`config.mk`:
```
export PLATFORM = asap7
export DESIGN_NAME = muldiv_unit
export DESIGN_NICKNAME = d
export VERILOG_FILES = /design/src/rtl/muldiv_unit.sv
export SDC_FILE = /design/constraint.sdc
export NUM_CORES = 1
export LEC_CHECK = 0
export BUFFER_PORTS_ARGS = -buffer_cell BUFx4_ASAP7_75t_R
export CAP_MARGIN = 30
export CORE_MARGIN = 1.5
export CORE_UTILIZATION = 23
export CORNER = TC
export DETAILED_ROUTE_END_ITERATION = 10
export PLACE_DENSITY = 0.46
export SETUP_SLACK_MARGIN = 30.0
export SLEW_MARGIN = 15
export SYNTH_ARGS = -nofsm -noshare
export SYNTH_HDL_FRONTEND = slang
export SYNTH_SLANG_ARGS = --single-unit
```
`constraint.sdc`:
```
# times in ps, capacitances in fF
create_clock -name clk -period 1331 [get_ports clk]
set_input_delay 199.65 -clock clk [delete_from_list [all_inputs] [get_ports clk]]
set_output_delay 199.65 -clock clk [all_outputs]
set_load 2 [all_outputs]
```
`src/rtl/muldiv_unit.sv`:
```
// Iterative multiply/divide unit with architectural HI/LO registers.
// Radix-2 shift-add multiply and restoring divide, one bit per clock, then a sign-fix cycle.
module muldiv_unit #(
    parameter int WIDTH = 32,
    parameter int CNT_W = $clog2(WIDTH + 1)
) (
    input  logic             clk,
    input  logic             reset,
    input  logic             start,
    input  logic [2:0]       op,
    input  logic [WIDTH-1:0] srca,
    input  logic [WIDTH-1:0] srcb,
    input  logic             cancel,
    output logic             busy,
    output logic             done,
    output logic [WIDTH-1:0] hi,
    output logic [WIDTH-1:0] lo
);

    typedef enum logic [1:0] {IDLE, CALC, SIGN} state_t;

    state_t               state_q, state_d;
    logic [2*WIDTH-1:0]   acc_q, acc_d;
    logic [WIDTH-1:0]     opb_q, opb_d;
    logic                 is_div_q, is_div_d;
    logic                 neg_q, neg_d;
    logic                 neg_rem_q, neg_rem_d;
    logic                 dz_q, dz_d;
    logic [CNT_W-1:0]     cnt_q, cnt_d;
    logic [WIDTH-1:0]     hi_q, hi_d, lo_q, lo_d;
    logic                 done_q, done_d;

    logic                 is_signed, sa, sb;
    logic [WIDTH-1:0]     mag_a, mag_b;
    logic [WIDTH:0]       mul_sum, div_part, div_diff;
    logic [2*WIDTH-1:0]   mul_next, div_next, prod_fix;
    logic [WIDTH-1:0]     quot_fix, rem_fix;

    // MULT and DIV are the even opcodes; unsigned variants have op[0] set.
    assign is_signed = ~op[0];
    assign sa        = is_signed & srca[WIDTH-1];
    assign sb        = is_signed & srcb[WIDTH-1];
    assign mag_a     = sa ? -srca : srca;
    assign mag_b     = sb ? -srcb : srcb;

    // Multiply: multiplier sits in the low half and shifts out as the product shifts in.
    assign mul_sum  = {1'b0, acc_q[2*WIDTH-1:WIDTH]} + ({1'b0, opb_q} & {(WIDTH+1){acc_q[0]}});
    assign mul_next = {mul_sum, acc_q[WIDTH-1:1]};

    // Divide: remainder in the high half, dividend bits shift up while quotient bits fill in.
    assign div_part = {acc_q[2*WIDTH-1:WIDTH], acc_q[WIDTH-1]};
    assign div_diff = div_part - {1'b0, opb_q};
    assign div_next = div_diff[WIDTH] ? {div_part[WIDTH-1:0], acc_q[WIDTH-2:0], 1'b0}
                                      : {div_diff[WIDTH-1:0], acc_q[WIDTH-2:0], 1'b1};

    assign prod_fix = neg_q     ? -acc_q                  : acc_q;
    assign quot_fix = neg_q     ? -acc_q[WIDTH-1:0]       : acc_q[WIDTH-1:0];
    assign rem_fix  = neg_rem_q ? -acc_q[2*WIDTH-1:WIDTH] : acc_q[2*WIDTH-1:WIDTH];

    always_comb begin
        state_d   = state_q;
        acc_d     = acc_q;
        opb_d     = opb_q;
        is_div_d  = is_div_q;
        neg_d     = neg_q;
        neg_rem_d = neg_rem_q;
        dz_d      = dz_q;
        cnt_d     = cnt_q;
        hi_d      = hi_q;
        lo_d      = lo_q;
        done_d    = 1'b0;
        case (state_q)
            IDLE: begin
                if (start && !cancel) begin
                    if (!op[2]) begin
                        state_d   = CALC;
                        is_div_d  = op[1];
                        neg_d     = sa ^ sb;
                        neg_rem_d = sa;
                        dz_d      = op[1] && (srcb == '0);
                        opb_d     = op[1] ? mag_b : mag_a;
                        acc_d     = {{WIDTH{1'b0}}, (op[1] ? mag_a : mag_b)};
                        cnt_d     = '0;
                    end else if (op == 3'd4) begin
                        hi_d = srca;
                    end else if (op == 3'd5) begin
                        lo_d = srca;
                    end
                end
            end
            CALC: begin
                if (cancel) begin
                    state_d = IDLE;
                end else begin
                    acc_d = is_div_q ? div_next : mul_next;
                    cnt_d = cnt_q + CNT_W'(1);
                    if (cnt_q == CNT_W'(WIDTH - 1)) begin
                        state_d = SIGN;
                    end
                end
            end
            SIGN: begin
                state_d = IDLE;
                if (!cancel) begin
                    done_d = 1'b1;
                    if (!is_div_q) begin
                        {hi_d, lo_d} = prod_fix;
                    end else begin
                        // Divide by zero leaves an all-ones quotient; the remainder is the dividend.
                        lo_d = dz_q ? {WIDTH{1'b1}} : quot_fix;
                        hi_d = rem_fix;
                    end
                end
            end
            default: state_d = IDLE;
        endcase
    end

    always_ff @(posedge clk or posedge reset) begin
        if (reset) begin
            state_q   <= IDLE;
            acc_q     <= '0;
            opb_q     <= '0;
            is_div_q  <= 1'b0;
            neg_q     <= 1'b0;
            neg_rem_q <= 1'b0;
            dz_q      <= 1'b0;
            cnt_q     <= '0;
            hi_q      <= '0;
            lo_q      <= '0;
            done_q    <= 1'b0;
        end else begin
            state_q   <= state_d;
            acc_q     <= acc_d;
            opb_q     <= opb_d;
            is_div_q  <= is_div_d;
            neg_q     <= neg_d;
            neg_rem_q <= neg_rem_d;
            dz_q      <= dz_d;
            cnt_q     <= cnt_d;
            hi_q      <= hi_d;
            lo_q      <= lo_d;
            done_q    <= done_d;
        end
    end

    assign busy = (state_q != IDLE);
    assign done = done_q;
    assign hi   = hi_q;
    assign lo   = lo_q;

endmodule

```
`asap7_excerpts/config.mk`:
```
# Excerpt of asap7/config.mk
# A value set with ?= is a default, which the design's own settings replace.
export DONT_USE_CELLS          = *x1p*_ASAP7* *xp*_ASAP7*
export DONT_USE_CELLS          += SDF* ICG*
export MIN_ROUTING_LAYER       ?= M2
export MIN_CLK_ROUTING_LAYER   ?= M4
export MAX_ROUTING_LAYER       ?= M7
```
`asap7_excerpts/tech.lef`:
```
# Excerpt of asap7/lef/asap7_tech_1x_201209.lef
LAYER M1
  TYPE ROUTING ;
  DIRECTION VERTICAL ;
  PITCH 0.036 ;
  WIDTH 0.018 ;
END M1
LAYER M2
  TYPE ROUTING ;
  DIRECTION HORIZONTAL ;
  WIDTH 0.018 ;
  PITCH 0.045 0.036 ;
END M2
LAYER M3
  TYPE ROUTING ;
  DIRECTION VERTICAL ;
  PITCH 0.036 ;
  WIDTH 0.018 ;
END M3
LAYER M4
  TYPE ROUTING ;
  DIRECTION HORIZONTAL ;
  PITCH 0.048 ;
  WIDTH 0.024 ;
END M4
LAYER M5
  TYPE ROUTING ;
  DIRECTION VERTICAL ;
  PITCH 0.048 ;
  WIDTH 0.024 ;
END M5
LAYER M6
  TYPE ROUTING ;
  DIRECTION HORIZONTAL ;
  PITCH 0.064 ;
  WIDTH 0.032 ;
END M6
LAYER M7
  TYPE ROUTING ;
  DIRECTION VERTICAL ;
  PITCH 0.064 ;
  WIDTH 0.032 ;
  TYPE ROUTING ;
  DIRECTION VERTICAL ;
END M7
# Excerpt of asap7/lef/asap7sc7p5t_28_R_1x_220121a.lef
SITE asap7sc7p5t
  CLASS CORE ;
  SIZE 0.054 BY 0.270 ;
END asap7sc7p5t
```
`asap7_excerpts/setRC.tcl`:
```
# Excerpt of asap7/setRC.tcl
# Resistance in kohm and capacitance in fF, per um of wire. Final timing uses extracted values instead.
set_layer_rc -layer M2 -resistance 4.62311E-02 -capacitance 1.84542E-01
set_layer_rc -layer M3 -resistance 3.63251E-02 -capacitance 1.53955E-01
set_layer_rc -layer M4 -resistance 2.03083E-02 -capacitance 1.89434E-01
set_layer_rc -layer M5 -resistance 1.93005E-02 -capacitance 1.71593E-01
set_layer_rc -layer M6 -resistance 1.18619E-02 -capacitance 1.76146E-01
set_layer_rc -layer M7 -resistance 1.25311E-02 -capacitance 1.47030E-01
set_wire_rc -signal -resistance 3.23151E-02 -capacitance 1.73323E-01
set_wire_rc -clock -resistance 5.13971E-02 -capacitance 1.44549E-01
```
`asap7_excerpts/cells.lib`:
```
/* Parts of the Liberty data used for synthesis and timing (excerpt, values as in the source).
   Cells: for some kinds of gate, the type with the most total area after synthesis of the first
   run. Some cells of the worst setup path after synthesis of the first run are included. Delay
   tables are given for some arcs of that path. Where several tables fit an arc's edges, the slowest
   sets its delay; tables that set no delay on this path are left out. Further tables are examples,
   with their first few index points only. All files have the units and conditions of the first.
   Other cells, attributes and tables are omitted. */
/* asap7/lib/NLDM/asap7sc7p5t_AO_RVT_TT_nldm_211120.lib.gz */
library (asap7sc7p5t_AO_RVT_TT_nldm_211120) {
  delay_model : table_lookup;
  capacitive_load_unit (1,ff);
  leakage_power_unit : "1pW";
  time_unit : "1ps";
  voltage_unit : "1V";
  nom_temperature : 25;
  nom_voltage : 0.7;
  operating_conditions (PVT_0P7V_25C) {
    process : 1;
    temperature : 25;
    voltage : 0.7;
  }
  cell (AO21x1_ASAP7_75t_R) {
    area : 0.08748;
    leakage_power () {
      value : 121.333;
    }
    pin (Y) {
      direction : output;
      function : "(A1 * A2) + (B)";
    }
    pin (A1) {
      direction : input;
      capacitance : 0.556025;
    }
    pin (A2) {
      direction : input;
      capacitance : 0.57002;
    }
    pin (B) {
      direction : input;
      capacitance : 0.570737;
    }
  }
}
/* asap7/lib/NLDM/asap7sc7p5t_OA_RVT_TT_nldm_211120.lib.gz */
library (asap7sc7p5t_OA_RVT_TT_nldm_211120) {
  lu_table_template (delay_template_7x7_x1) {
    variable_1 : input_net_transition;
    variable_2 : total_output_net_capacitance;
  }
  cell (OA211x2_ASAP7_75t_R) {
    area : 0.11664;
    pin (Y) {
      direction : output;
      function : "(A1 * B * C) + (A2 * B * C)";
      timing () {
        related_pin : "A2";
        timing_sense : positive_unate;
        timing_type : combinational;
        cell_rise (delay_template_7x7_x1) {
          index_1 ("5, 10, 20, 40, 80, 160, 320");
          index_2 ("1.44, 2.88, 5.76, 11.52, 23.04, 46.08, 92.16");
          values ( \
            "25.6202, 29.7488, 36.6536, 48.8495, 71.9812, 117.597, 208.579", \
            "26.9436, 31.0814, 37.9788, 50.1807, 73.312, 118.939, 209.918", \
            "29.9906, 34.1595, 41.0495, 53.2659, 76.3967, 122.02, 213", \
            "35.6082, 39.7212, 46.6285, 58.8418, 81.9002, 127.527, 218.516", \
            "43.3734, 47.622, 54.6366, 67.0652, 90.2958, 135.911, 226.918", \
            "53.8112, 58.2052, 65.3006, 77.6609, 101.165, 146.851, 237.911", \
            "66.3498, 71.3217, 78.7288, 91.3359, 114.407, 160.049, 251.19" \
          );
        }
      }
    }
    pin (A1) {
      direction : input;
      capacitance : 0.488092;
    }
    pin (A2) {
      direction : input;
      capacitance : 0.516908;
    }
    pin (B) {
      direction : input;
      capacitance : 0.393812;
    }
    pin (C) {
      direction : input;
      capacitance : 0.404454;
    }
  }
  cell (OA21x2_ASAP7_75t_R) {
    area : 0.10206;
    leakage_power () {
      value : 177.822;
    }
    pin (Y) {
      direction : output;
      function : "(A1 * B) + (A2 * B)";
    }
    pin (A1) {
      direction : input;
      capacitance : 0.554684;
    }
    pin (A2) {
      direction : input;
      capacitance : 0.584891;
    }
    pin (B) {
      direction : input;
      capacitance : 0.572654;
    }
  }
}
/* asap7/lib/NLDM/asap7sc7p5t_SEQ_RVT_TT_nldm_220123.lib */
library (asap7sc7p5t_SEQ_RVT_TT_nldm_220123) {
  power_lut_template (passive_power_template_7x1) {
    variable_1 : input_transition_time;
  }
  cell (DFFASRHQNx1_ASAP7_75t_R) {
    area : 0.37908;
    leakage_power () {
      value : 288.555;
    }
    pin (QN) {
      direction : output;
      function : "IQN";
    }
    pin (CLK) {
      direction : input;
      capacitance : 0.462899;
      internal_power () {
        when : "(!D * !RESETN * !SETN * !QN)";
        rise_power (passive_power_template_7x1) {
          index_1 ("5, 10, 20");
          values ( \
            "0.267014, 0.264108, 0.259228" \
          );
        }
      }
    }
    pin (D) {
      direction : input;
      capacitance : 0.561679;
    }
    pin (RESETN) {
      direction : input;
      capacitance : 0.73979;
    }
    pin (SETN) {
      direction : input;
      capacitance : 1.07945;
    }
    ff (IQN,IQNN) {
      clear : "!SETN";
      clocked_on : "CLK";
      next_state : "!D";
      preset : "!RESETN";
    }
  }
}
/* asap7/lib/NLDM/asap7sc7p5t_SIMPLE_RVT_TT_nldm_211120.lib.gz */
library (asap7sc7p5t_SIMPLE_RVT_TT_nldm_211120) {
  lu_table_template (delay_template_7x7_x1) {
    variable_1 : input_net_transition;
    variable_2 : total_output_net_capacitance;
  }
  cell (AND2x2_ASAP7_75t_R) {
    area : 0.08748;
    leakage_power () {
      value : 149.786;
    }
    pin (Y) {
      direction : output;
      function : "(A * B)";
    }
    pin (A) {
      direction : input;
      capacitance : 0.483326;
    }
    pin (B) {
      direction : input;
      capacitance : 0.526322;
    }
  }
  cell (OR5x1_ASAP7_75t_R) {
    area : 0.11664;
    pin (Y) {
      direction : output;
      function : "(A) + (B) + (C) + (D) + (E)";
      timing () {
        related_pin : "D";
        timing_sense : positive_unate;
        timing_type : combinational;
        cell_fall (delay_template_7x7_x1) {
          index_1 ("5, 10, 20, 40, 80, 160, 320");
          index_2 ("0.72, 1.44, 2.88, 5.76, 11.52, 23.04, 46.08");
          values ( \
            "44.6908, 49.2115, 56.4954, 68.3549, 88.8618, 127.063, 201.907", \
            "45.8259, 50.3696, 57.6235, 69.4994, 90.048, 128.197, 203.048", \
            "47.8468, 52.3726, 59.6515, 71.5095, 92.0576, 130.219, 205.047", \
            "51.3961, 55.9351, 63.1926, 75.0521, 95.6129, 133.757, 208.621", \
            "56.8545, 61.5112, 68.937, 80.9289, 101.544, 139.736, 214.59", \
            "64.6444, 69.4907, 77.1637, 89.4684, 110.467, 149.096, 224.027", \
            "76.0607, 81.3462, 89.5397, 102.439, 123.923, 162.694, 238.036" \
          );
        }
      }
    }
    pin (A) {
      direction : input;
      capacitance : 0.516661;
    }
    pin (B) {
      direction : input;
      capacitance : 0.469667;
    }
    pin (C) {
      direction : input;
      capacitance : 0.468006;
    }
    pin (D) {
      direction : input;
      capacitance : 0.468636;
    }
    pin (E) {
      direction : input;
      capacitance : 0.505944;
    }
  }
  cell (XNOR2x2_ASAP7_75t_R) {
    area : 0.16038;
    leakage_power () {
      value : 236.537;
    }
    pin (Y) {
      direction : output;
      function : "(A * B) + (!A * !B)";
      timing () {
        related_pin : "A";
        timing_sense : negative_unate;
        timing_type : combinational;
        when : "!B";
        cell_fall (delay_template_7x7_x1) {
          index_1 ("5, 10, 20, 40, 80, 160, 320");
          index_2 ("1.44, 2.88, 5.76, 11.52, 23.04, 46.08, 92.16");
          values ( \
            "33.7579, 37.3899, 43.3129, 53.5728, 72.7378, 110.312, 185.249", \
            "35.4331, 39.0641, 44.9863, 55.2455, 74.4097, 111.992, 186.924", \
            "38.5392, 42.1549, 48.0828, 58.3498, 77.499, 115.112, 190.009", \
            "43.2003, 46.8208, 52.7563, 63.0091, 82.1655, 119.729, 194.633", \
            "49.7252, 53.332, 59.2533, 69.5114, 88.6644, 126.248, 201.152", \
            "58.8622, 62.4794, 68.371, 78.6378, 97.7908, 135.354, 210.265", \
            "71.2935, 74.9309, 80.8722, 91.1712, 110.349, 147.915, 223.079" \
          );
        }
      }
    }
    pin (A) {
      direction : input;
      capacitance : 0.972655;
    }
    pin (B) {
      direction : input;
      capacitance : 0.940348;
    }
  }
}
```
Cells and area after synthesis of the first run, for the excerpt's cell types
{"cell": "DFFASRHQNx1", "count": 173, "total_area_um2": 65.581}
{"cell": "XNOR2x2", "count": 215, "total_area_um2": 34.482}
{"cell": "AO21x1", "count": 293, "total_area_um2": 25.632}
{"cell": "OA21x2", "count": 139, "total_area_um2": 14.186}
{"cell": "AND2x2", "count": 158, "total_area_um2": 13.822}
{"cell": "OA211x2", "count": 109, "total_area_um2": 12.714}
{"cell": "OR5x1", "count": 8, "total_area_um2": 0.933}
{"cell": "other types (33)", "count": 1152, "total_area_um2": 108.242}
{"cell": "all cells", "count": 2247, "total_area_um2": 275.591}

Slew, load and delay along the worst setup path after synthesis of the first run
No wires, ideal clock.
{"block": "synth_launch", "kind": "register to register", "launch_clk_at_ps": 0.0}
{"cell": "DFFASRHQNx1", "arc": "CLK -> QN", "edges": "rise -> fall", "in_slew_ps": 0.0, "fanout": 4, "output_load_fF": 2.24, "arc_delay_ps": 61.5}
{"cell": "BUFx2", "arc": "A -> Y", "edges": "fall -> fall", "in_slew_ps": 33.5, "fanout": 10, "output_load_fF": 8.66, "arc_delay_ps": 41.4}
{"cell": "BUFx2", "arc": "A -> Y", "edges": "fall -> fall", "in_slew_ps": 33.4, "fanout": 10, "output_load_fF": 9.21, "arc_delay_ps": 42.3}
{"cell": "BUFx2", "arc": "A -> Y", "edges": "fall -> fall", "in_slew_ps": 35.2, "fanout": 10, "output_load_fF": 7.38, "arc_delay_ps": 39.8}
{"cell": "BUFx2", "arc": "A -> Y", "edges": "fall -> fall", "in_slew_ps": 29.3, "fanout": 10, "output_load_fF": 8.44, "arc_delay_ps": 39.7}
{"cell": "BUFx2", "arc": "A -> Y", "edges": "fall -> fall", "in_slew_ps": 32.6, "fanout": 10, "output_load_fF": 7.87, "arc_delay_ps": 39.8}
{"cell": "BUFx2", "arc": "A -> Y", "edges": "fall -> fall", "in_slew_ps": 30.9, "fanout": 10, "output_load_fF": 7.79, "arc_delay_ps": 39.1}
{"cell": "OR3x1", "arc": "B -> Y", "edges": "fall -> fall", "in_slew_ps": 30.6, "fanout": 2, "output_load_fF": 2.54, "arc_delay_ps": 41.5}
{"cell": "FAx1", "arc": "B -> CON", "edges": "fall -> rise", "in_slew_ps": 24.5, "fanout": 4, "output_load_fF": 2.46, "arc_delay_ps": 40.6}
{"cell": "OA211x2", "arc": "A2 -> Y", "edges": "rise -> rise", "in_slew_ps": 63.6, "fanout": 1, "output_load_fF": 0.59, "arc_delay_ps": 37.7}
{"cell": "OR3x1", "arc": "A -> Y", "edges": "rise -> rise", "in_slew_ps": 11.9, "fanout": 3, "output_load_fF": 2.34, "arc_delay_ps": 22.2}
{"cell": "AOI211x1", "arc": "A1 -> Y", "edges": "rise -> fall", "in_slew_ps": 23.6, "fanout": 2, "output_load_fF": 1.05, "arc_delay_ps": 20.6}
{"cell": "OR5x1", "arc": "D -> Y", "edges": "fall -> fall", "in_slew_ps": 26.3, "fanout": 2, "output_load_fF": 1.11, "arc_delay_ps": 51.4}
{"cell": "AO21x1", "arc": "A1 -> Y", "edges": "fall -> fall", "in_slew_ps": 19.1, "fanout": 2, "output_load_fF": 1.50, "arc_delay_ps": 27.4}
{"cell": "AO21x1", "arc": "A1 -> Y", "edges": "fall -> fall", "in_slew_ps": 15.0, "fanout": 2, "output_load_fF": 1.90, "arc_delay_ps": 27.5}
{"cell": "OAI22x1", "arc": "B1 -> Y", "edges": "fall -> rise", "in_slew_ps": 17.5, "fanout": 2, "output_load_fF": 1.47, "arc_delay_ps": 18.4}
{"cell": "XNOR2x2", "arc": "A -> Y", "edges": "rise -> fall", "in_slew_ps": 25.9, "fanout": 1, "output_load_fF": 0.44, "arc_delay_ps": 37.4}
{"cell": "AO221x1", "arc": "A2 -> Y", "edges": "fall -> fall", "in_slew_ps": 8.7, "fanout": 1, "output_load_fF": 0.98, "arc_delay_ps": 31.7}
{"cell": "OAI22x1", "arc": "B1 -> Y", "edges": "fall -> rise", "in_slew_ps": 14.0, "fanout": 1, "output_load_fF": 0.56, "arc_delay_ps": 13.9}
{"block": "synth_capture", "arrival_time_ps": 673.9, "required_time_ps": 1303.1, "slack_ps": 629.2}

==> results of run 1 <==
cells by family (layout without fill, tap and decap cells):
logic type                 count (synthesis)  in the layout
xor gates and xnor gates                 268            268
adders and majority gates                 41             41
other                                      1            173
and+or+nand+nor                          660            660
AOI/OAI and AO/OA                        741            741
buffers and inverters                    363            374
DFF                                      173            173
power breakdown:
group / internal, mW / switching, mW
logic: 0.465 / 0.387
clock network: 0.0982 / 0.0815
registers: 0.203 / 0.107
cells in the final DEF, fill, tap and decap left out, types with 82 or more instances in the layout:
master / instances
TIEHIx1_ASAP7_75t_R: 173
AND2x2_ASAP7_75t_R: 158
INVx1_ASAP7_75t_R: 180
OA211x2_ASAP7_75t_R: 109
OR3x1_ASAP7_75t_R: 82
NAND2x1_ASAP7_75t_R: 113
NOR2x1_ASAP7_75t_R: 116
AO21x1_ASAP7_75t_R: 293
OA21x2_ASAP7_75t_R: 139
BUFx4_ASAP7_75t_R: 136
XNOR2x2_ASAP7_75t_R: 215
DFFASRHQNx1_ASAP7_75t_R: 173
state kept, by name (all words and copies together), names as in the netlist, 2 cells and up:
name	flops
hi	32
acc_q	64
opb_q	32
cnt_q	6
lo	32
state_q	2
per-layer routing:
| metal | up-vias | track usage [%] | part of all wire [%] |
|---|---|---|---|
| M7 | - | 0 | 0 |
| M3 | 1389 | 15.1 | 47 |
| M6 | 0 | 0 | 0 |
| M4 | 148 | 2.80 | 10 |
| M5 | 0 | 1.47 | 2.2 |
| M2 | 13567 | 18.9 | 41 |
| M1 | 7990 | - | - |
through the flow:
step | hold WS (ps) | utilization (%)
final | 59.2 | 25.6
after global routing | 60.5 | 25.6
after CTS | 59.5 | 25.6
after detailed placement | 59.8 | 24.9
after global placement | 58.8 | 24.9
after floorplan | 56.0 | -
final timing paths:
kind	from	endpoint	slack, ps	depth (start not counted)
setup / recovery	acc_q[0]	acc_q[61]	679	12
hold / removal	hi[0]	hi[0]	59	1
setup reg to reg	acc_q[0]	acc_q[61]	679	12
hold reg to reg	hi[0]	hi[0]	59	1
max in group asynchronous	reset	acc_q[41]	1035	3
min in group asynchronous	reset	lo[0]	130	2
cell type report:
type / instances / area (µm²)
inverter: 183 / 8.09
tap: 318 / 9.27
clock inverter: 13 / 2.73
clock buffer: 19 / 5.72
multi-input combinational: 1710 / 189
sequential: 173 / 65.6
fill: 5275 / 881
timing repair buffer: 159 / 16.1
tie: 173 / 7.57
==> results.md, run 1 <==
- The flow ran to the end, and the final reports show no timing, DRC or antenna violations.
- The maximum number of pins on one net before global-route repair is 94.
- After technology mapping, the gate count stands at 2247.
- Measured along the x axis, the die boundary spans about 38 µm.
- The wire-length estimate of the detail-placed layout is 7170 µm.
- The area of the mapped netlist is between 200 and 300 µm².
- The area fraction in compound gates after synthesis is slightly below 30%.
- The floorplan row count is around 130.
- The areal power density over the cells is ~4400 nW/µm².
- The top cell type by area accounts for about a quarter of the synthesized area.
- Prior to clock tree synthesis, the placed netlist has a worst setup slack of 631 ps.
- Setup violations remaining at the end of the flow were counted as 0.
- The worst-case clock buffer depth is 2.
- The routed design uses 955 µm of M4 wire.
- The routed layout has ~23000 vias.
- Setup repair after global routing left no endpoint under its margin.
- Between clock sinks in the finished design, the worst skew comes to 14.7 ps.
- The area share of and/or/nand/nor cells after synthesis is a little over a fifth.
- The arrival time at the worst endpoint is around 710 ps.
- The tool flagged a number of max-cap violations equal to 0.
- In this run the clock root is driven by a BUFx8_ASAP7_75t_R.
- After detailed placement, the total cell area comes to between 200 and 300 µm².
- The async set or reset register ratio after synthesis is 100%.
- Input and output buffers added on the ports amount to about 140.
- Setup slack closes at around 680 ps.
- Summed over all failing endpoints, the final setup total negative slack is 0 ps.
- After synthesis, the largest family of logic cells by area is compound AO/OA/AOI/OAI gates.
- In this run, placement finished with an instance count of around 2700.
- The number of endpoints with negative hold slack in the final report is 0.
- Clock tree synthesis found a total of ~170 sinks.
- The clock-pin slew on the worst setup and hold paths is ~17 ps.
- For this run, the leading register cell type out of synthesis is DFFASRHQNx1_ASAP7_75t_R.
- The starting density of the core is 23.3%.
- Detailed routing placed a total of between 4000 and 5000 µm of wire on M3.
- Traced cell by cell, the critical path runs through BUFx3, NOR2x1, XNOR2x2, AND3x1, NOR2x1, OR5x1, AO21x1, AO21x1, OAI22x1, XNOR2x2, AO221x1, OAI22x1.
- Once layout is complete, the cells apart from fillers number 2748.
- At the pin with the least slew margin, the transition time is ~320 ps.
- The post-layout instance area is between 300 and 400 µm².
- The floorplan step set the die height to 37.6 µm.
- At the worst endpoint, the required time is ~1400 ps.
- The number of pins exceeding their max-slew limit in the final report is 0.
- The kind of critical path is register to register.
- The clock tree from TritonCTS is built.
- Pin placement for this block handled 137 I/O pins.
- Sequential elements use a little under a quarter of the synthesized area.
- The area added between synthesis and finish is 10.3%.
- The post-route total power is about 1.3 mW.
- The worst setup path is launched from a register.
- Among all cell types in the netlist, the one instantiated most often is AO21x1_ASAP7_75t_R.
- The sum of buffers and inverters on the critical path is 1.
- The routed design has between 9000 and 10000 µm of wire.
- The number of global-route vias before repair is between 15000 and 20000.
- The die outline area is 1410 µm².
- The synthesis warning total is 1.
- The relative max-transition margin is under 10%.
- The all-layer global routing usage is under 10%.
- By area the synthesized netlist is led by DFFASRHQNx1_ASAP7_75t_R 24%, XNOR2x2_ASAP7_75t_R 13%, AO21x1_ASAP7_75t_R 9.3%, OA21x2_ASAP7_75t_R 5.1%, AND2x2_ASAP7_75t_R 5.0%.
- After the last flow step, the layout net total stands at 2490.
- The dominant delay contributor by cell family on the critical path is simple AND/OR/NAND/NOR gates.
- The number of buffers inserted to repair setup after CTS is 0.
- The kind of capture point of the worst setup path is a register.
- After floorplanning, the core was sized to cover ~1200 µm².
- Averaged over all synthesized cells, the footprint is 0.123 µm².
- The later pin in the worst-skew pair is clocked with a latency of 91 ps.
- The biggest area consumer among synthesized cells is DFFASRHQNx1_ASAP7_75t_R.
- The ratio of final minimum period to clock period is between 40% and 50%.
- Using the TritonRoute via totals, the vias-per-cell ratio works out to approximately 8.4.
- The worst-case IR drop observed on VDD is 1650 µV.
- Along the worst path, the maximum fanout reaches 50.
- The type of the worst min-delay path is register to register.
- The number of distinct standard cells referenced by the synthesized netlist is 40.
- Buffers inserted to repair hold after CTS numbered 0.
- The number of register bits inferred by synthesis is ~170.
- The first-pass GRT wire length is ~13000 µm.
- The average wire per cell in the routed design is ~3.5 µm.
- The weighted congestion reported at the end of routability-driven placement is around 0.59.
- The violation count after the first detailed-route iteration is 566.
- Clock tree synthesis inserted a total of 17 buffers.
- In this run, post-CTS repair resized a total of 0 instances.
- Counting I/O delays and the setup requirement, the final critical path takes between 600 and 700 ps.
- Sorting the synthesized cells by how often they occur yields 293 x AO21x1_ASAP7_75t_R, 215 x XNOR2x2_ASAP7_75t_R, 183 x INVx1_ASAP7_75t_R.
- The share of post-route cells with drive strength above 1 is 40.5%.
- The count of unresolved DRC violations after routing is 0.
- Before antenna repair, the detailed router went through 4 iterations.
- The synthesized netlist devotes ~2% of its cell area to adder and majority cells.
- The wire length on M2 is a little under 4000 µm.
- The peak clock frequency supported by timing is approximately 1.5 GHz.
- Summed over all cells, the static leakage comes to 230 nW.
- The number of antenna-violating nets in the routed design is 0.
- The total overflow left after global routing is 0.
- The critical path's largest stage delay is approximately 130 ps.
- Of the total synthesized cell area, the portion taken by XOR and XNOR cells is 15.6%.
- The cell at the slowest stage of the critical path is DFFASRHQNx1_ASAP7_75t_R.
- The number of antenna diodes in the final layout is 0.
- The count of H-tree levels built during CTS is 4.
(Power assumes the default switching activity.)
==> inputs of run 2 (changes only) <==
==> constraint.sdc (replaced) <==
# times in ps, capacitances in fF
create_clock -name clk -period 610 [get_ports clk]
set_input_delay 91.5 -clock clk [delete_from_list [all_inputs] [get_ports clk]]
set_output_delay 91.5 -clock clk [all_outputs]
set_load 2 [all_outputs]
==> run 2 against run 1 <==
- first-iteration DRC count down 6.2%
- count of clock-buffer cells in the layout up 1
- setup slack worse by 630 ps
- global-route usage up 0.14 points
- critical path depth unchanged
- flip-flop and latch count unchanged
- maximum frequency up 16%
- clock power up 110%
- die area unchanged
- register-to-register slack worse by 630 ps
==> results.md, run 2 (synthesized netlist as in run 1, its figures left out) <==
- The flow ran to the end, and the final reports show no timing, DRC or antenna violations.
- The global-route M3 utilization is 15.3% (+0.16 points).
- The average wire per cell in the routed design is 3.44 µm (-0.64%).
- The count of H-tree levels built during CTS is 4 (unchanged).
- The worst path required time is 669 ps (-719 ps).
- The count of unresolved DRC violations after routing came to 0 (unchanged).
- The height of the die is 37.6 µm (unchanged).
- The placeable core region is 1190 µm² (unchanged).
- The area added between synthesis and finish is 11.6%.
- The peak clock frequency supported by timing is 1.77 GHz (+16%).
- The relative max-transition margin came to 23.7% (+22 points).
- The number of antenna-violating nets in the routed design is 0 (unchanged).
- The sequential group share of total power is 20.5% (-2.6 points).
- The worst reg-to-reg setup slack is 46 ps (-633 ps).
- The slew at the pin closest to its max-slew limit is 244 ps (-71.3 ps).
- The count of buffers from port buffering is 136 (unchanged).
- The number of gates given a new drive strength after cts is 0 (unchanged).
- The post-DP HPWL is 7510 µm (+4.6%).
- The maximum clock skew at final layout is 8.86 ps (-5.88 ps).
- The maximum number of pins on one net before global-route repair is 82 (-13%).
- The floorplan row count came to 127 (unchanged).
- The cell family contributing the most delay on the critical path is simple AND/OR/NAND/NOR gates.
- The clock insertion delay at the later pin of the skew report is 87 ps (-4 ps).
- The sum of negative setup slack came to 0 ps (unchanged).
- The number of logic stages on the critical path including buffering is 12 (unchanged).
- The die outline area is 1410 µm² (unchanged).
- The clock net sink count is 173 (unchanged).
- The origin of the critical flop-to-flop path is acc_q[0].
- STA classifies the critical path startpoint as a register.
- The die width is 37.6 µm (unchanged).
- The total number of vias was 23212 (+0.51%).
- Leaving out fill and tap cells, the most frequent cell in the layout is AO21x1_ASAP7_75t_R.
- The register name with the most flops is acc_q.
- The sum of buffers and inverters on the critical path is 1 (unchanged).
- The kind of critical path is register to register.
- The part of the power in the clock network is 13.0% (-0.4 points).
- The total internal power is 1.71 mW (+120%).
- The signal on the critical path passes through BUFx6f, NOR2x1, XNOR2x2, AND3x1, NOR2x1, OR5x1, AO21x1, AO21x1, OAI22x1, XNOR2x2, AO221x1, OAI22x1.
- The remaining global-route overflow is 0 (unchanged).
- The cell at the slowest stage of the critical path is DFFASRHQNx1_ASAP7_75t_R.
- Following the worst setup path forward leads to its endpoint at acc_q[61].
- The average via count per standard cell is 8.29 (-1.4%).
- The areal power density over the cells came to 9650 nW/µm² (+120%).
- The all-layer global routing usage is 7.99% (+0.14 points).
- In this run the worst setup path begins at acc_q[0].
- The ratio of final minimum period to clock period is 92.4% (+43 points).
- The number of CTS-inserted buffers came to 17 (unchanged).
- The share of post-route cells with drive strength above 1 is 41.7% (+1.2 points).
- Setup repair after global routing left no endpoint under its margin.
- The post-cts hold buffer count came to 0 (unchanged).
- The arrival time at the worst endpoint is 623 ps (-86 ps).
- The number of buffers inserted to repair setup after CTS came to 0 (unchanged).
- The clock tree from TritonCTS is built.
- The violation count after the first detailed-route iteration came to 531 (-6.2%).
- The kind of capture point of the worst setup path is a register.
- The tree is rooted in a BUFx8_ASAP7_75t_R.
- The switching power as a share of total power was 42.3% (-0.57 points).
- The first-pass GRT wire length came to 13400 µm (+1.2%).
- The type of the worst min-delay path is primary input to asynchronous set/reset pin.
- The max-capacitance violation count came to 0 (unchanged).
- The clock-pin slew on the worst setup and hold paths was 14 ps (-2 ps).
- The post-layout net count came to 2542 (+2.1%).
- The first-pass iteration count of the detailed router is 4 (unchanged).
- The maximum vdd drop is 3510 µV (+110%).
- The post-route minimum period is 564 ps (-87.8 ps).
- The M4 track demand over resource in global routing was 2.62% (-0.17 points).
- The share of power burned in combinational logic came to 66.5% (+3.0 points).
- The count of boundary I/O pins is 137 (unchanged).
- The worst-case clock buffer depth was 2 (unchanged).
- The cell leakage power was 238 nW (+3.3%).
- The weighted congestion reported at the end of routability-driven placement is 0.588 (+0.43%).
- The starting density of the core is 23.3% (unchanged).
- The number of pins exceeding their max-slew limit in the final report was 0 (unchanged).
- The count of final setup violators is 0 (unchanged).
- The routed wire length is 9640 µm (+1.2%).
- The global-route track usage on M2 is 19.5% (+0.60 points).
- The number of endpoints with negative hold slack in the final report is 0 (unchanged).
- The layer flagged by global routing as most heavily used is M2.
- The number of antenna cells inserted is 0 (unchanged).
- The critical path's largest stage delay is 84 ps (-44 ps).
- The depth of the worst register-to-register path is 12 (unchanged).
- Leaving out fill and tap cells, the most frequent cells in the layout are 293 x AO21x1_ASAP7_75t_R, 215 x XNOR2x2_ASAP7_75t_R, 180 x INVx1_ASAP7_75t_R.
- The switching power is 1.26 mW (+120%).
- The number of global-route vias before repair is 19814 (+2.1%).
- The final standard cell utilization of the core is 26.0% (+0.32 points).
- The largest fanout on the critical path is 59 (+18%).
- The endpoint of the worst register-to-register path is acc_q[61].
- The flip-flop count of the largest register, all copies and words added was 64 (unchanged).
==> run 2: changes by cell type in the layout (fill, tap and decap cells not counted) <==
cell,delta
INVx6_ASAP7_75t_R,+1
BUFx10_ASAP7_75t_R,+2
BUFx3_ASAP7_75t_R,+51
INVx4_ASAP7_75t_R,+1
CKINVDCx5p33_ASAP7_75t_R,-1
INVx3_ASAP7_75t_R,+1
CKINVDCx6p67_ASAP7_75t_R,-3
==> run 2: per-stage QoR <==
stage / power [mW] / cells / hold WS [ps] / setup WS (ps) / area, µm²
floorplan: 2.25 / 2419 / 56.0 / 25.0 / 284
global placement: 2.57 / 2768 / 58.3 / 29.5 / 300
detailed placement: 2.58 / 2768 / 58.7 / 25.9 / 300
CTS: 2.97 / 2800 / 47.4 / 66.3 / 308
global route: 3.07 / 2800 / 46.8 / 39.6 / 308
finish: 2.97 / 2800 / 50.8 / 46.1 / 308
==> run 2: how the worst min path moves through the flow <==
stage / cells past startpoint / from / to / slack, ps
5_1_grt: 3 / op[0] / neg_q / 47
3_5_place_dp: 1 / hi[0] / hi[0] / 59
2_1_floorplan: 1 / hi[0] / hi[0] / 56
6_report: 2 / reset / lo[28] / 51
3_3_place_gp: 1 / hi[0] / hi[0] / 58
4_1_cts: 3 / op[0] / neg_q / 47
==> run 2: power by group through the flow <==
| stage | Combinational, mW | Sequential (mW) | Clock, mW |
|---|---|---|---|
| CTS | 1.97 | 0.609 | 0.390 |
| finish | 1.97 | 0.610 | 0.385 |
| global route | 2.05 | 0.619 | 0.402 |
| global placement | 1.96 | 0.614 | 0 |
| detailed placement | 1.97 | 0.614 | 0 |
| floorplan | 1.73 | 0.518 | 0 |
==> run 2: routing by layer <==
layer / share of wire (%) / wire (µm)
M2: 41 / 3980
M3: 46 / 4440
M4: 10 / 987
M5: 2.3 / 222
M6: 0 / 0
M7: 0 / 0
==> run 2: cell type report <==
class,count,area [µm²]
sequential,173,65.6
inverter,183,8.09
clock inverter,12,1.63
fill,5336,877
tie,173,7.57
multi-input combinational,1710,189
clock buffer,20,5.92
timing repair buffer,211,20.8
tap,318,9.27
==> inputs of run 3 (changes only) <==
--- a/config.mk
+++ b/config.mk
@@ -5,13 +5,14 @@
 export SDC_FILE = /design/constraint.sdc
 export NUM_CORES = 1
 export LEC_CHECK = 0
+export ABC_AREA = 1
 export BUFFER_PORTS_ARGS = -buffer_cell BUFx4_ASAP7_75t_R
 export CAP_MARGIN = 30
 export CORE_MARGIN = 1.5
 export CORE_UTILIZATION = 23
 export CORNER = TC
 export DETAILED_ROUTE_END_ITERATION = 10
-export PLACE_DENSITY = 0.46
+export PLACE_DENSITY = 0.45
 export SETUP_SLACK_MARGIN = 30.0
 export SLEW_MARGIN = 15
 export SYNTH_ARGS = -nofsm -noshare
==> run 3 against run 2 <==
- via count up 16%
- die area up 17%
- final cell count up 25%
- synthesized cell count up 29%
- final area up 18%
- setup slack better by 28 ps
- global-route usage up 0.36 points
==> results.md, run 3 <==
- The run finished with clean final reports.
- The total number of vias is 26849 (+16%).
- The average wire per cell in the routed design came to 3.36 µm (-2.5%).
- The floorplan row count is 139 (+9.4%).
- The slowest stage of the critical path belongs to the cell DFFASRHQNx1_ASAP7_75t_R.
- The count of boundary I/O pins is 137 (unchanged).
- The flip-flop count of the largest register, all copies and words added is 64 (unchanged).
- The number of gates given a new drive strength after cts is 0 (unchanged).
- The M4 layer wire length in the routed design came to 741 µm (-25%).
- The count of unresolved DRC violations after routing is 0 (unchanged).
- The worst-case clock buffer depth is 2 (unchanged).
- The first-pass GRT wire length is 16300 µm (+22%).
- The synthesized area divided by synthesized cell count is 0.113 µm² (-8.0%).
- The post-layout net count is 3220 (+27%).
- The areal power density over the cells is 9890 nW/µm² (+2.5%).
- The all-layer global routing usage is 8.35% (+0.36 points).
- The starting density of the core is 23.2% (-0.096 points).
- The worst setup slack before clock tree synthesis is 95.3 ps (+69.4 ps).
- The worst slack on hold paths came to 18.2 ps (-32.5 ps).
- The number of antenna cells inserted was 0 (unchanged).
- Setup repair after global routing left no endpoint under its margin.
- TritonCTS built the clock tree.
- The clock-pin slew on the worst setup and hold paths is 16 ps (+2 ps).
- The async set or reset register ratio after synthesis is 100% (unchanged).
- The number of global-route vias before repair was 22940 (+16%).
- The largest fanout on the critical path is 26 (-56%).
- The max-capacitance violation count is 0 (unchanged).
- The cell seen most often among critical-path stages is OAI21x1_ASAP7_75t_R.
- The synthesized instance count is 2907 (+29%).
- Leaving out fill and tap cells, the most frequent cell in the layout is INVx1_ASAP7_75t_R.
- The highest routing layer actually used is M7.
- The commonest cells after synthesis are 377 x INVx1_ASAP7_75t_R, 336 x NOR2x1_ASAP7_75t_R, 327 x NAND2x1_ASAP7_75t_R.
- The routed wire length came to 11800 µm (+22%).
- The number of CTS-inserted buffers is 17 (unchanged).
- The register area share after synthesis was 20.0% (-3.8 points).
- The average via count per standard cell came to 7.65 (-7.7%).
- The number of antenna-violating nets in the routed design was 0 (unchanged).
- The synthesis warning total is 1 (unchanged).
- The post-DP HPWL is 9790 µm (+30%).
- The number of instances in the placed design is 3476 (+26%).
- The violation count after the first detailed-route iteration was 520 (-2.1%).
- The maximum vdd drop is 3530 µV (+0.54%).
- The die width came to 40.8 µm (+8.4%).
- The placement-stage cell area was 353 µm² (+18%).
- The count of final setup violators was 0 (unchanged).
- The share of post-route cells with drive strength above 1 is 24.0% (-18 points).
- The depth of the worst register-to-register path was 15 (+3).
- The arrival time at the worst endpoint was 595 ps (-28 ps).
- The number of endpoints with negative hold slack in the final report is 0 (unchanged).
- The cell leakage power is 273 nW (+15%).
- The type of the worst min-delay path is primary input to asynchronous set/reset pin.
- The worst path required time was 669 ps (about the same).
- The maximum number of pins on one net before global-route repair is 78 (-4.9%).
- The peak clock frequency supported by timing was 1.87 GHz (+5.2%).
- The predominant post-synthesis flop cell is DFFASRHQNx1_ASAP7_75t_R.
- The ratio of final minimum period to clock period is 87.8% (-4.6 points).
- The clock insertion delay at the later pin of the skew report is 90 ps (+2 ps).
- The number of buffers inserted to repair setup after CTS is 0 (unchanged).
- STA classifies the critical path startpoint as a register.
- The height of the die is 40.8 µm (+8.4%).
- The number of logic stages on the critical path including buffering was 15 (+3).
- The fraction of synthesized cell area taken by the top area cell type was 20.0% (-3.8 points).
- The number of pins exceeding their max-slew limit in the final report is 0 (unchanged).
- The die outline area is 1660 µm² (+17%).
- The sum of buffers and inverters on the critical path is 3 (+2).
- The number of standard cells in the final layout excluding fillers was 3508 (+25%).
- The count of buffers from port buffering was 136 (unchanged).
- The number of distinct standard cells referenced by the synthesized netlist is 41 (+2.5%).
- The sum of negative setup slack is 0 ps (unchanged).
- The cell chosen for the clock root is BUFx8_ASAP7_75t_R.
- The relative max-transition margin is 9.33% (-14 points).
- The kind of critical path is register to register.
- The register with the most flip-flops in the final layout is acc_q.
- The kind of capture point of the worst setup path is a register.
- The most numerous cell in the Yosys netlist is INVx1_ASAP7_75t_R.
- The area added between synthesis and finish is 10.2%.
- The post-layout instance area was 362 µm² (+18%).
- The post-cts hold buffer count was 0 (unchanged).
- The biggest area consumer among synthesized cells is DFFASRHQNx1_ASAP7_75t_R.
- The placeable core region was 1420 µm² (+20%).
- The slew at the pin closest to its max-slew limit is 290 ps (+46.0 ps).
- Sorting the synthesized cells by area gives the leading types as DFFASRHQNx1_ASAP7_75t_R 20%, AOI21x1_ASAP7_75t_R 9.3%, NOR2x1_ASAP7_75t_R 9.0%, NAND2x1_ASAP7_75t_R 8.7%, OAI21x1_ASAP7_75t_R 8.4%.
- The first-pass iteration count of the detailed router was 4 (unchanged).
- The count of H-tree levels built during CTS is 4 (unchanged).
- The worst reg-to-reg setup slack came to 74 ps (+28 ps).
- The weighted congestion reported at the end of routability-driven placement is 0.602 (+2.4%).
- Walking the worst path, the cells encountered are INVx1, NOR2x1, FAx1, INVx1, NOR2x1, OAI21x1, OAI21x1, NAND2x1, AOI21x1, OAI21x1, NAND2x2, BUFx6f, AOI21x1, OA21x2, OAI21x1.
- The top cell types in the final layout, fill and taps aside, are 371 x INVx1_ASAP7_75t_R, 336 x NOR2x1_ASAP7_75t_R, 327 x NAND2x1_ASAP7_75t_R.
- The number of register bits inferred by synthesis is 173 (unchanged).
- The critical path's largest stage delay is 62 ps (-22 ps).
- The maximum clock skew at final layout is 13.9 ps (+5.03 ps).
- The slack of the critical path came to 74.2 ps (+28.1 ps).
- The post-route minimum period was 536 ps (-28.1 ps).
- The area of the mapped netlist is 328 µm² (+19%).
- The wire length on M2 is 4910 µm (+23%).
- The clock net sink count was 173 (unchanged).
- The remaining global-route overflow is 0 (unchanged).
- The M3 layer wire length in the routed design is 5910 µm (+33%).
- Among cell families on the critical path, the largest total delay comes from compound AO/OA/AOI/OAI gates.
[run 3: path summary, 6_finish.rpt]
check | start | endpoint
worst max register to register | acc_q[31] | acc_q[42]
worst min register to register | lo[2] | lo[2]
max in group asynchronous | reset | cnt_q[5]
worst max-delay path | acc_q[31] | acc_q[42]
worst min-delay path | reset | hi[23]
min in group clk | srcb[31] | dz_q
[run 3: worst register-to-register path: stages (launching register included)]
cell	delay (ps)
DFFASRHQNx1_ASAP7_75t_R	62
INVx1_ASAP7_75t_R	42
NOR2x1_ASAP7_75t_R	31
FAx1_ASAP7_75t_R	56
INVx1_ASAP7_75t_R	33
NOR2x1_ASAP7_75t_R	18
OAI21x1_ASAP7_75t_R	13
OAI21x1_ASAP7_75t_R	24
NAND2x1_ASAP7_75t_R	17
AOI21x1_ASAP7_75t_R	17
OAI21x1_ASAP7_75t_R	21
NAND2x2_ASAP7_75t_R	50
BUFx6f_ASAP7_75t_R	49
AOI21x1_ASAP7_75t_R	37
OA21x2_ASAP7_75t_R	24
OAI21x1_ASAP7_75t_R	12
[run 3: cell families (layout without fill, tap and decap cells)]
logic type	count (synthesis)	count (layout)	share of synthesized area, %
flip-flops	173	173	20.0
AO/OA/AOI/OAI	980	980	32.8
adder cells (fa/ha/maj)	2	2	0.124
buffers and inverters	551	632	9.47
AND/OR/NAND/NOR	1023	1023	28.9
other	1	173	0.0133
XOR/XNOR	177	177	8.66
[run 3: through the flow]
step           util (%)  power [mW]
6_report           25.5        3.58
3_5_place_dp       24.9        3.18
2_1_floorplan         -        2.75
5_1_grt            25.5        3.71
4_1_cts            25.5        3.58
3_3_place_gp       24.9        3.18
[run 3: cell type report]
class / count / area (µm²)
timing repair buffer: 205 / 20.5
tap: 348 / 10.1
sequential: 173 / 65.6
clock buffer: 20 / 5.92
inverter: 395 / 17.7
fill: 6799 / 1050
clock inverter: 12 / 2.96
tie: 173 / 7.57
multi-input combinational: 2182 / 231
[run 3: per-layer routing]
| metal | vias to the layer above | track usage [%] |
|---|---|---|
| M1 | 9773 | - |
| M2 | 15757 | 19.6 |
| M3 | 1169 | 17.4 |
| M4 | 144 | 2.01 |
| M5 | 4 | 1.24 |
| M6 | 2 | 0 |
| M7 | - | 0.0799 |
[run 3: power by group]
part	internal, mW	total (mW)	switching, mW	leakage (nW)
Sequential	0.442	0.618	0.177	30.5
Clock	0.223	0.405	0.182	11.5
Combinational	1.01	2.55	1.55	231
